--- src/rtl/block_word_streamer_pkg.sv ---
// Shared types for the block word streamer: legacy cache word/block types and the streamer FSM states.
package block_word_streamer_pkg;

  localparam int unsigned LC3B_WORD_W  = 16;
  localparam int unsigned LC3B_BLOCK_W = 128;

  typedef logic [LC3B_WORD_W-1:0]  lc3b_word;
  typedef logic [LC3B_BLOCK_W-1:0] lc3b_block;

  typedef enum logic {
    IDLE   = 1'b0,
    STREAM = 1'b1
  } streamer_state_t;

endpackage

--- src/rtl/block_word_streamer_if.sv ---
// Load/stream handshake bundle between the cache datapath, the streamer and the word consumer.
interface block_word_streamer_if #(
  parameter int unsigned DATA_WORDS = 8,
  parameter int unsigned WORD_WIDTH = 16,
  parameter int unsigned LOG_WORD   = 3
);

  logic                             load_valid;
  logic                             load_ready;
  logic [DATA_WORDS*WORD_WIDTH-1:0] load_block;
  logic [LOG_WORD-1:0]              load_offset;
  logic                             flush;
  logic                             word_valid;
  logic                             word_ready;
  logic [WORD_WIDTH-1:0]            word_data;
  logic [LOG_WORD-1:0]              word_index;
  logic                             word_last;
  logic                             busy;

  // Producer/consumer side that drives blocks in and takes words out
  modport master (
    output load_valid, load_block, load_offset, flush, word_ready,
    input  load_ready, word_valid, word_data, word_index, word_last, busy
  );

  // Streamer side
  modport slave (
    input  load_valid, load_block, load_offset, flush, word_ready,
    output load_ready, word_valid, word_data, word_index, word_last, busy
  );

endinterface

--- src/rtl/block_word_streamer_select.sv ---
// Combinational word mux: picks word[index] out of a packed block; shared with the cache read path.
module block_word_select #(
  parameter int unsigned DATA_WORDS = 8,
  parameter int unsigned WORD_WIDTH = 16,
  parameter int unsigned LOG_WORD   = 3
) (
  input  logic [DATA_WORDS*WORD_WIDTH-1:0] block,
  input  logic [LOG_WORD-1:0]              index,
  output logic [WORD_WIDTH-1:0]            word
);

  always_comb begin
    word = '0;
    for (int unsigned i = 0; i < DATA_WORDS; i++) begin
      if (index == LOG_WORD'(i)) begin
        word = block[i*WORD_WIDTH +: WORD_WIDTH];
      end
    end
  end

endmodule

--- src/rtl/block_word_streamer.sv ---
// Captures one cache block and streams its words one per handshake, critical-word-first or linear.
module block_word_streamer
  import block_word_streamer_pkg::*;
#(
  parameter int unsigned DATA_WORDS = 8,
  parameter int unsigned WORD_WIDTH = 16,
  parameter int unsigned LOG_WORD   = 3,
  parameter bit          WRAP_EN    = 1'b1
) (
  input  logic                 clk,
  input  logic                 reset,
  block_word_streamer_if.slave bus
);

  localparam int unsigned       BLOCK_W    = DATA_WORDS * WORD_WIDTH;
  localparam logic [LOG_WORD-1:0] LAST_COUNT = LOG_WORD'(DATA_WORDS - 1);

  streamer_state_t     state_q, state_d;
  logic [BLOCK_W-1:0]  block_q, block_d;
  logic [LOG_WORD-1:0] index_q, index_d;
  logic [LOG_WORD-1:0] count_q, count_d;

  logic streaming;
  logic handshake;
  logic at_last;
  logic load_ready_c;
  logic load_fire;

  assign streaming    = (state_q == STREAM);
  assign handshake    = streaming && bus.word_ready;
  assign at_last      = (count_q == LAST_COUNT);
  // A new block may be taken in IDLE, or in the final handshake so streams run back to back
  assign load_ready_c = !bus.flush && (!streaming || (handshake && at_last));
  assign load_fire    = bus.load_valid && load_ready_c;

  always_ff @(posedge clk) begin
    if (reset) begin
      state_q <= IDLE;
      block_q <= '0;
      index_q <= '0;
      count_q <= '0;
    end else begin
      state_q <= state_d;
      block_q <= block_d;
      index_q <= index_d;
      count_q <= count_d;
    end
  end

  always_comb begin
    state_d = state_q;
    block_d = block_q;
    index_d = index_q;
    count_d = count_q;
    if (bus.flush) begin
      // Abort drops the captured block; an idle flush leaves everything untouched
      if (streaming) begin
        state_d = IDLE;
        block_d = '0;
        index_d = '0;
        count_d = '0;
      end
    end else if (load_fire) begin
      state_d = STREAM;
      block_d = bus.load_block;
      index_d = WRAP_EN ? bus.load_offset : '0;
      count_d = '0;
    end else if (handshake) begin
      index_d = index_q + LOG_WORD'(1);
      count_d = count_q + LOG_WORD'(1);
      if (at_last) begin
        state_d = IDLE;
      end
    end
  end

  block_word_select #(
    .DATA_WORDS (DATA_WORDS),
    .WORD_WIDTH (WORD_WIDTH),
    .LOG_WORD   (LOG_WORD)
  ) u_select (
    .block (block_q),
    .index (index_q),
    .word  (bus.word_data)
  );

  assign bus.load_ready = load_ready_c;
  assign bus.word_valid = streaming;
  assign bus.busy       = streaming;
  assign bus.word_index = index_q;
  assign bus.word_last  = streaming && at_last;

endmodule

--- src/flat_wrapper.sv ---
// flat-port wrapper written by rule: the top's interface ports become plain ports
module block_word_streamer_flat import block_word_streamer_pkg::*;
#(
  parameter int unsigned DATA_WORDS = 8,
  parameter int unsigned WORD_WIDTH = 16,
  parameter int unsigned LOG_WORD   = 3,
  parameter bit          WRAP_EN    = 1'b1
)
  (clk, reset, bus_load_valid, bus_load_block, bus_load_offset, bus_flush, bus_word_ready, bus_load_ready, bus_word_valid, bus_word_data, bus_word_index, bus_word_last, bus_busy);
  block_word_streamer_if #(.DATA_WORDS(DATA_WORDS), .WORD_WIDTH(WORD_WIDTH), .LOG_WORD(LOG_WORD)) bus_i ();
  input  logic clk;
  input  logic reset;
  input wire logic [$bits(bus_i.load_valid)-1:0] bus_load_valid;
  input wire logic [$bits(bus_i.load_block)-1:0] bus_load_block;
  input wire logic [$bits(bus_i.load_offset)-1:0] bus_load_offset;
  input wire logic [$bits(bus_i.flush)-1:0] bus_flush;
  input wire logic [$bits(bus_i.word_ready)-1:0] bus_word_ready;
  output wire logic [$bits(bus_i.load_ready)-1:0] bus_load_ready;
  output wire logic [$bits(bus_i.word_valid)-1:0] bus_word_valid;
  output wire logic [$bits(bus_i.word_data)-1:0] bus_word_data;
  output wire logic [$bits(bus_i.word_index)-1:0] bus_word_index;
  output wire logic [$bits(bus_i.word_last)-1:0] bus_word_last;
  output wire logic [$bits(bus_i.busy)-1:0] bus_busy;
  assign bus_i.load_valid = bus_load_valid;
  assign bus_i.load_block = bus_load_block;
  assign bus_i.load_offset = bus_load_offset;
  assign bus_i.flush = bus_flush;
  assign bus_i.word_ready = bus_word_ready;
  assign bus_load_ready = bus_i.load_ready;
  assign bus_word_valid = bus_i.word_valid;
  assign bus_word_data = bus_i.word_data;
  assign bus_word_index = bus_i.word_index;
  assign bus_word_last = bus_i.word_last;
  assign bus_busy = bus_i.busy;
  block_word_streamer #(.DATA_WORDS(DATA_WORDS), .WORD_WIDTH(WORD_WIDTH), .LOG_WORD(LOG_WORD), .WRAP_EN(WRAP_EN)) u_core (.clk(clk), .reset(reset), .bus(bus_i));
endmodule
--- config.mk ---
export PLATFORM = ihp-sg13g2
export DESIGN_NAME = block_word_streamer_flat
export DESIGN_NICKNAME = d
export VERILOG_FILES = /design/src/rtl/block_word_streamer_pkg.sv /design/src/rtl/block_word_streamer_if.sv /design/src/rtl/block_word_streamer_select.sv /design/src/rtl/block_word_streamer.sv /design/src/flat_wrapper.sv
export SDC_FILE = /design/constraint.sdc
export NUM_CORES = 1
export LEC_CHECK = 0
export ABC_AREA = 1
export BUFFER_PORTS_ARGS = -buffer_cell sg13g2_buf_2
export CAP_MARGIN = 20
export CORE_AREA = 20 20 209 165
export DETAILED_ROUTE_END_ITERATION = 7
export DIE_AREA = 0 0 229 185
export MAX_ROUTING_LAYER = Metal4
export PLACE_DENSITY = 0.85
export REMOVE_ABC_BUFFERS = 1
export SYNTH_ARGS = -nofsm -noshare
export SYNTH_HDL_FRONTEND = slang
export SYNTH_SLANG_ARGS = --single-unit
--- constraint.sdc ---
create_clock -name clk -period 1.1 [get_ports clk]
set_input_delay 0.055 -clock clk [delete_from_list [all_inputs] [get_ports clk]]
set_output_delay 0.055 -clock clk [all_outputs]
set_load 0.03 [all_outputs]
==> flow_metrics.tcl, run 1 <==
set metrics [dict create \
    status "finished, violations left" \
    violations "fanout limit, setup timing" \
    core_area_um2 26400 \
    portBuffers 158 \
    final_common_cell "nand2_2" \
    ios 159 \
    antenna_found_initial 0 \
    synth_area_per_cell_um2 18.4 \
    hold_viol 0 \
    grt_max_degree 17 \
    slew_viol_final 0 \
    clock_latency_ps 370 \
    n_antenna_cell 0 \
    maxSlewHeadroom_pct 89.4 \
    placedInstanceArea_um2 16300 \
    cp_max_fo 8 \
    synthSimpleGateAreaFrac_pct 21.9 \
    vias 7850 \
    wl_per_cell_um 32.4 \
    htreeDepth 5 \
    endpoint "bus_word_data[4]" \
    reg2reg_depth 13 \
    wl_metal4_um 3250 \
    fill_cells 699 \
    ant_nets 0 \
    critical-path-max-stage-delay_ps 220 \
    synth_xor_area_share_pct 0.324 \
    synth_cell_type_count 26 \
    finish.instance_area_um2 22600 \
    power_per_cell_area_nw_per_um2 687 \
    critPathCaptureType "output port" \
    area_growth_syn_to_layout_pct 67.9 \
    critical_path_buf_inv_count 4 \
    netlist_instances 731 \
    clockBufferDepth 3 \
    dieWidth_um 229 \
    r2r-end "u_core.block_q[89]$_SDFFE_PP0P_" \
    crit_slowest_cell "dfrbpq_2" \
    ys_seq_area_share_pct 49.1 \
    ys_warn_count 1 \
    skew_ps 6.03 \
    drt_pass1_iterations 5 \
    taps 0 \
    max_freq_mhz 699 \
    finalSetupViolations 149 \
    dr.max_layer_used "Metal4" \
    power.leakage_nw 540 \
    place_hpwl_um 23800 \
    r2r-start "u_core.count_q[1]$_SDFFE_PP0P_" \
    wl_metal3_um 16500 \
    synth_compound_area_share_pct 19.1 \
    fin_crit_sh_pct 130 \
    grt_pass1_vias 7793 \
    drive_gt1_share_pct 51.4 \
    die-area_um2 42400 \
    clock_sinks 135 \
    final_util_pct 85.7 \
    root_buffer "buf_8" \
    track_usage_pct 17.8 \
    grt_pass1_wl_um 60500 \
    critPathTopFamily "buffers and inverters" \
    ys_ff_latch 135 \
    stdcell_count 1332 \
    timing.final.crit_period_ps 1430 \
    wl_metal2_um 23400 \
    rsz0062_at_grt "true" \
    min_path_type "input pin to register" \
    final_cell_mix "nand2_2 (196), buf_2 (190), tiehi (135)" \
    reg2reg_slack_ps -200 \
    cpMostUsedCell "buf_2" \
    drv_fanout 1 \
    ir_worst_vdd_v 0.0154 \
    worstSetupPathDepth 7 \
    syn_area_um2 13500 \
    hold_slack_ps 2.44 \
    start_kind "register" \
    rows 37 \
    finalNetCount 1463 \
    max_cap_violations 0 \
    worst_pin_slew_ps 266 \
    arrival_ps 1380 \
    drt_iter0_drc 685 \
    vias_per_cell 5.89 \
    dp.cells 1097 \
    worstPathRequired_ps 1040 \
    cts_tree "done" \
    worst_slack_ps -330 \
    grt_overflow 0 \
    wirelength_um 43200 \
    fin_total_pwr_mw 15.5 \
    cts_buffers 49 \
    path_class "register to output port" \
    clkTransAtPathRegs_ps 30 \
    setup-tns-final_ps -22780 \
    place.gp.congestion 0.695 \
    dpl_worst_slack_ps -130 \
    muxShareOfSynthArea_pct 0 \
    drc 0 \
    fp.dieH_um 185 \
    synth_comb_area_leader "simple AND/OR/NAND/NOR gates" \
    crit_path_cell_trace "buf_2, nor3_2, buf_8, buf_1, a22oi_1, nand4_1, buf_2" \
    start_util_pct 51.0 \
    crit_start "u_core.bus.word_index[0]$_SDFFE_PP0P_" \
]
==> synth_stat cells <==
cell type | instances | area (µm²)
xnor2_1 | 1 | 14.5
inv_16 | 1 | 34.5
buf_2 | 11 | 99.8
nand2_2 | 123 | 1340
buf_1 | 17 | 123
nor2b_1 | 1 | 9.07
a21oi_2 | 120 | 1740
nor3_1 | 1 | 9.07
buf_8 | 12 | 283
nor2_2 | 3 | 32.7
nor2_1 | 9 | 65.3
buf_16 | 14 | 635
nand2_1 | 155 | 1120
dfrbpq_1 | 135 | 6610
buf_4 | 2 | 29.0
a21oi_1 | 13 | 118
a22oi_1 | 64 | 694
nor3_2 | 6 | 98.0
inv_1 | 12 | 65.3
inv_2 | 1 | 7.26
nand3_1 | 3 | 27.2
nand4_1 | 21 | 229
tiehi | 1 | 7.26
xor2_1 | 2 | 29.0
nor2b_2 | 1 | 12.7
o21ai_1 | 2 | 18.1
==> cell families (layout without fill, tap and decap cells) <==
kind of cell	count (synthesis)	count (layout)
compound gates	199	199
xor+xnor	3	3
buf+inv	70	537
flops	135	135
other cells	1	135
simple gates	323	323
==> worst min-delay path by stage <==
stage / start / to / slack, ps / cells past startpoint
floorplan: reset / u_core.block_q[0]$_SDFFE_PP0P_ / 100 / 1
detailed placement: bus_flush / u_core.bus.busy$_SDFFE_PP0P_ / 220 / 2
CTS: reset / u_core.block_q[96]$_SDFFE_PP0P_ / 6 / 3
global route: reset / u_core.block_q[96]$_SDFFE_PP0P_ / 8 / 3
finish: reset / u_core.block_q[96]$_SDFFE_PP0P_ / 2 / 3
global placement: bus_flush / u_core.bus.busy$_SDFFE_PP0P_ / 220 / 2
==> power breakdown <==
part / internal, mW / switching, mW
logic: 1.25 / 0.993
clock network: 4.33 / 1.93
registers: 6.92 / 0.112
==> sequential cells by signal, summed over array words and instances, names as in the netlist <==
name                   flops
u_core.bus.word_index      3
u_core.bus.busy            1
u_core.block_q           128
u_core.count_q             3
==> layout make-up <==
| cell class | count | area [µm²] | share of cell area [%] |
|---|---|---|---|
| tie | 135 | 980 | 4.34 |
| clock inverter | 7 | 38.1 | 0.169 |
| timing repair buffer | 467 | 7420 | 32.8 |
| multi-input combinational | 525 | 5910 | 26.1 |
| inverter | 14 | 127 | 0.562 |
| clock buffer | 49 | 1500 | 6.66 |
| sequential | 135 | 6620 | 29.3 |
==> layer usage <==
metal	vias up	track usage, %
Metal1	3671	-
Metal4	0	1.20
Metal3	502	17.7
Metal2	3677	34.4
Metal5	-	-
==> worst min-delay path, cell delays in order <==
cell and delay, ps:
buf_2 130, buf_8 120, a21oi_2 30
==> timing repair <==
item	4_1_cts	5_1_grt
resized for setup	195	72
setup buffers	41	26
endpoints found under the hold margin	133	0
setup endpoints to repair	150	152
pin swaps	46	40
hold buffers	133	0
No activity file was read; power rests on OpenSTA's default activity.
==> run 2, diff against run 1 <==
--- a/config.mk
+++ b/config.mk
@@ -8,11 +8,12 @@
 export ABC_AREA = 1
 export BUFFER_PORTS_ARGS = -buffer_cell sg13g2_buf_2
 export CAP_MARGIN = 20
-export CORE_AREA = 20 20 209 165
+export CORE_AREA = 20 20 207 164
+export CTS_BUF_LIST = sg13g2_buf_4 sg13g2_buf_8
 export DETAILED_ROUTE_END_ITERATION = 7
-export DIE_AREA = 0 0 229 185
+export DIE_AREA = 0 0 227 184
 export MAX_ROUTING_LAYER = Metal4
-export PLACE_DENSITY = 0.85
+export PLACE_DENSITY = 0.86
 export REMOVE_ABC_BUFFERS = 1
 export SYNTH_ARGS = -nofsm -noshare
 export SYNTH_HDL_FRONTEND = slang
==> flow_metrics.tcl, run 2 (synthesized netlist as in run 1, its figures left out) <==
set metrics [dict create \
    arrival_ps 1340 \
    clkTransAtPathRegs_ps 30 \
    hold_viol 0 \
    final_cell_mix "buf_2 (180), nand2_2 (170), tiehi (135)" \
    dieWidth_um 227 \
    worst_slack_ps -299 \
    slew_viol_final 0 \
    vias 7199 \
    drt_iter0_drc 488 \
    start_util_pct 51.6 \
    r2r-start "u_core.count_q[1]$_SDFFE_PP0P_" \
    max_freq_mhz 715 \
    final_common_cell "buf_2" \
    max_cap_violations 0 \
    min_from "bus_load_offset[2]" \
    wirelength_um 38200 \
    path_class "register to output port" \
    hold_slack_ps 23.1 \
    violations "fanout limit, setup timing" \
    skew_ps 6.75 \
    maxSlewHeadroom_pct 89.4 \
    die-area_um2 41800 \
    final_util_pct 83.5 \
    fp.dieH_um 184 \
    wl_metal3_um 15400 \
    wl_metal2_um 21200 \
    placedInstanceArea_um2 16200 \
    clock_latency_ps 300 \
    core_area_um2 26100 \
    grt_pass1_vias 7712 \
    track_usage_pct 16.5 \
    crit_start "u_core.bus.word_index[2]$_SDFFE_PP0P_" \
    fill_cells 843 \
    htreeDepth 5 \
    finalNetCount 1451 \
    start_kind "register" \
    largest_register "u_core.block_q" \
    vias_per_cell 5.45 \
    ios 159 \
    stdcell_count 1320 \
    fin_crit_sh_pct 127 \
    drc 0 \
    drive_gt1_share_pct 49.1 \
    grt_pass1_wl_um 56200 \
    rsz0062_at_grt "true" \
    wl_per_cell_um 28.9 \
    area_growth_syn_to_layout_pct 62.1 \
    n_antenna_cell 0 \
    worstPathRequired_ps 1040 \
    root_buffer "buf_8" \
    ir_worst_vdd_v 0.0207 \
    largest_reg_flops 128 \
    dpl_worst_slack_ps -617 \
    cts_buffers 49 \
    grt_overflow 0 \
    drt_pass1_iterations 4 \
    clockBufferDepth 3 \
    taps 0 \
    wl_metal4_um 1590 \
    timing.final.crit_period_ps 1400 \
    multi_input_area_um2 5810 \
    place_hpwl_um 24300 \
    min_path_type "input pin to register" \
    ff_latch_area_um2 6620 \
    cts_tree "done" \
    status "finished, violations left" \
    cp_max_fo 5 \
    rows 37 \
    finalSetupViolations 149 \
    antenna_found_initial 0 \
    power.leakage_nw 530 \
    finish.instance_area_um2 21800 \
    place.gp.congestion 0.692 \
    drv_fanout 1 \
    critPathCaptureType "output port" \
    power_per_cell_area_nw_per_um2 645 \
    ant_nets 0 \
    dp.cells 1096 \
    worst_pin_slew_ps 266 \
    grt_max_degree 17 \
    clock_sinks 135 \
    portBuffers 158 \
]
==> run 2: changes by cell type in the layout (fill, tap and decap cells not counted) <==
cell | previous run | this run
nand2_1 | 82 | 108
nand2_2 | 196 | 170
buf_16 | 61 | 38
buf_8 | 79 | 95
buf_2 | 190 | 180
buf_4 | 2 | 10
buf_1 | 51 | 49
inv_2 | 2 | 4
nor2_1 | 2 | 4
nor2_2 | 10 | 8
dlygate4sd3_1 | 133 | 132
inv_1 | 16 | 15
inv_8 | 1 | 0
==> run 2: power breakdown <==
part | internal (mW) | switching, mW | total [mW]
Combinational | 1.18 | 0.920 | 2.10
Clock | 3.27 | 1.66 | 4.93
Sequential | 6.92 | 0.108 | 7.03
Total | 11.4 | 2.69 | 14.1
==> run 2: final timing paths <==
check / end / slack [ps] / cells past startpoint
max: bus_word_data[2] / -300 / 8
min: u_core.bus.word_index[2]$_SDFFE_PP0P_ / 20 / 5
max reg2reg: u_core.block_q[46]$_SDFFE_PP0P_ / -210 / 14
min reg2reg: u_core.block_q[101]$_SDFFE_PP0P_ / 290 / 2
==> run 2: area by class of cell <==
| class | count | share of cell area (%) |
|---|---|---|
| multi-input combinational | 525 | 26.6 |
| inverter | 14 | 0.541 |
| clock buffer | 49 | 5.30 |
| clock inverter | 7 | 0.175 |
| timing repair buffer | 455 | 32.5 |
| sequential | 135 | 30.3 |
| tie | 135 | 4.49 |
==> run 2: worst max-delay path, stage by stage, from the launching register on <==
cell and delay [ps]:
dfrbpq_2 220, inv_4 50, buf_1 90, nor3_2 60, buf_8 90, buf_16 80, a22oi_1 90, nand4_1 190
buf_2 170
==> run 2: what timing repair did <==
| item | in CTS | in global routing |
|---|---|---|
| resized for setup | 185 | 70 |
| pin swaps | 33 | 32 |
| endpoints found under the hold margin | 130 | 0 |
| setup buffers | 38 | 16 |
| setup endpoints to repair | 149 | 151 |
| hold buffers | 132 | 0 |
==> run 2: routing by layer <==
layer   global-route usage [%]  share of wire (%)
Metal2                    30.7                 56
Metal3                    17.5                 40
Metal4                   0.831                4.2
Metal5                       -                  0
==> run 2: metrics by stage <==
stage          total power [mW]  TNS [ps]
2_1_floorplan              7.59   -302430
3_3_place_gp               8.27    -14160
3_5_place_dp               8.30    -26040
4_1_cts                    13.9    -21910
5_1_grt                    14.4    -33910
6_report                   14.1    -22700
==> run 3, diff against run 2 <==
--- a/config.mk
+++ b/config.mk
@@ -15,6 +15,7 @@
 export MAX_ROUTING_LAYER = Metal4
 export PLACE_DENSITY = 0.86
 export REMOVE_ABC_BUFFERS = 1
+export SETUP_SLACK_MARGIN = 0.15
 export SYNTH_ARGS = -nofsm -noshare
 export SYNTH_HDL_FRONTEND = slang
 export SYNTH_SLANG_ARGS = --single-unit
==> flow_metrics.tcl, run 3 (synthesized netlist as in run 1, its figures left out) <==
set metrics [dict create \
    status "finished, violations left" \
    violations "fanout limit, setup timing" \
    hold_slack_ps 28.2 \
    clock_sinks 135 \
    timing.final.crit_period_ps 1380 \
    stdcell_count 1335 \
    htreeDepth 5 \
    grt_overflow 0 \
    ir_worst_vdd_v 0.0207 \
    fin_crit_sh_pct 125 \
    place.gp.congestion 0.692 \
    place_hpwl_um 24300 \
    start_util_pct 51.6 \
    wl_per_cell_um 28.8 \
    r2r-start "u_core.count_q[1]$_SDFFE_PP0P_" \
    ff_latch_area_um2 6620 \
    drt_iter0_drc 487 \
    holdPathEnd "u_core.bus.word_index[2]$_SDFFE_PP0P_" \
    vias 7281 \
    worstPathRequired_ps 1040 \
    critPathCaptureType "output port" \
    clockBufferDepth 3 \
    area_growth_syn_to_layout_pct 63.6 \
    largest_reg_flops 128 \
    power_per_cell_area_nw_per_um2 641 \
    hold_viol 0 \
    swShare_pct 19.1 \
    largest_register "u_core.block_q" \
    fill_cells 818 \
    arrival_ps 1320 \
    portBuffers 158 \
    start_kind "register" \
    final_cell_mix "buf_2 (185), nand2_2 (161), tiehi (135)" \
    finalSetupViolations 152 \
    max_cap_violations 0 \
    clkTransAtPathRegs_ps 30 \
    clock_latency_ps 300 \
    cpMostUsedCell "buf_2" \
    crit_slowest_cell "nand4_1" \
    grt_pass1_vias 7697 \
    grt_max_degree 17 \
    drive_gt1_share_pct 49.1 \
    grt_pass1_wl_um 56200 \
    multi_input_area_um2 5790 \
    dp.cells 1096 \
    wirelength_um 38500 \
    track_usage_pct 16.4 \
    final_common_cell "buf_2" \
    antenna_found_initial 0 \
    cts_buffers 49 \
    path_class "register to output port" \
    vias_per_cell 5.45 \
    drc 0 \
    max_freq_mhz 726 \
    critical-path-max-stage-delay_ps 260 \
    rsz0062_at_grt "true" \
    finalNetCount 1466 \
    ios 159 \
    dieWidth_um 227 \
    worst_pin_slew_ps 266 \
    cp_max_fo 8 \
    taps 0 \
    root_buffer "buf_8" \
    hold_depth 5 \
    setup-tns-final_ps -25590 \
    reg2reg_slack_ps -220 \
    worst_slack_ps -278 \
    skew_ps 6.77 \
    min_path_type "input pin to register" \
    p_int_mw 11.4 \
    core_area_um2 26100 \
    p_sw_mw 2.69 \
    min_from "bus_load_offset[2]" \
    power_frac_seq_pct 49.8 \
    fp.dieH_um 184 \
    r2r-end "u_core.block_q[80]$_SDFFE_PP0P_" \
    slew_viol_final 0 \
    clockPowerShare_pct 34.9 \
    ant_nets 0 \
    rows 37 \
    drt_pass1_iterations 5 \
    reg2reg_depth 14 \
    die-area_um2 41800 \
    drv_fanout 1 \
    power_frac_comb_pct 15.3 \
    n_antenna_cell 0 \
    maxSlewHeadroom_pct 89.4 \
    crit_path_cell_trace "buf_2, nor2_2, buf_8, a22oi_1, nand4_1, buf_2" \
    cts_tree "done" \
    power.leakage_nw 525 \
]
## run 3: power by group through the flow
stage	combinational [mW]	clock [mW]	sequential, mW
global placement	1.21	0	7.05
floorplan	0.530	0	7.06
global route	2.28	5.17	7.04
finish	2.17	4.93	7.03
detailed placement	1.24	0	7.06
CTS	1.94	4.92	7.02
## run 3: layout make-up
| class | instances | share of cell area [%] |
|---|---|---|
| multi-input combinational | 525 | 26.3 |
| clock buffer | 49 | 5.25 |
| timing repair buffer | 470 | 33.3 |
| sequential | 135 | 30.1 |
| tie | 135 | 4.45 |
| inverter | 14 | 0.535 |
| clock inverter | 7 | 0.173 |
## run 3: layer usage
metal | up-vias | global-route usage [%] | wire (µm) | share of wire [%]
Metal1 | 3683 | - | - | -
Metal2 | 3364 | 30.6 | 21100 | 55
Metal3 | 234 | 17.6 | 15600 | 40
Metal4 | 0 | 0.703 | 1770 | 4.6
Metal5 | - | - | 0 | 0
## run 3: timing repair
action / CTS / global route
pin swaps: 33 / 27
resized for setup: 182 / 57
hold endpoints to repair: 130 / 0
hold buffers: 132 / 0
endpoints found under the setup margin: 152 / 153
setup buffers: 38 / 14
## run 3: worst max path at each step
stage,from,end,slack [ps],cells after the start
3_3_place_gp,u_core.count_q[1]$_SDFFE_PP0P_,u_core.block_q[119]$_SDFFE_PP0P_,-150,12
5_1_grt,u_core.bus.word_index[2]$_SDFFE_PP0P_,bus_word_data[2],-370,6
3_5_place_dp,u_core.count_q[1]$_SDFFE_PP0P_,u_core.block_q[55]$_SDFFE_PP0P_,-620,14
4_1_cts,u_core.bus.word_index[1]$_SDFFE_PP0P_,bus_word_data[9],-240,7
2_1_floorplan,u_core.bus.busy$_SDFFE_PP0P_,u_core.block_q[74]$_SDFFE_PP0P_,-2370,6
6_report,u_core.bus.word_index[2]$_SDFFE_PP0P_,bus_word_data[12],-280,6
## run 3: stage by stage
| stage | total power, mW | util [%] | setup slack (ps) | instance area [µm²] |
|---|---|---|---|---|
| after CTS | 13.9 | 82.2 | -237 | 21500 |
| after global routing | 14.5 | 84.4 | -372 | 22000 |
| after detailed placement | 8.30 | 62.0 | -617 | 16200 |
| final | 14.1 | 84.4 | -278 | 22000 |
| after global placement | 8.27 | 61.9 | -153 | 16200 |
| after floorplan | 7.59 | - | -2370 | 13300 |
## run 3: worst max-delay path: cells and delay by family, from the launching register on
kind / cells / cell delay (ps)
compound gates: 1 / 100
buf+inv: 3 / 390
flops: 1 / 230
simple gates: 2 / 310
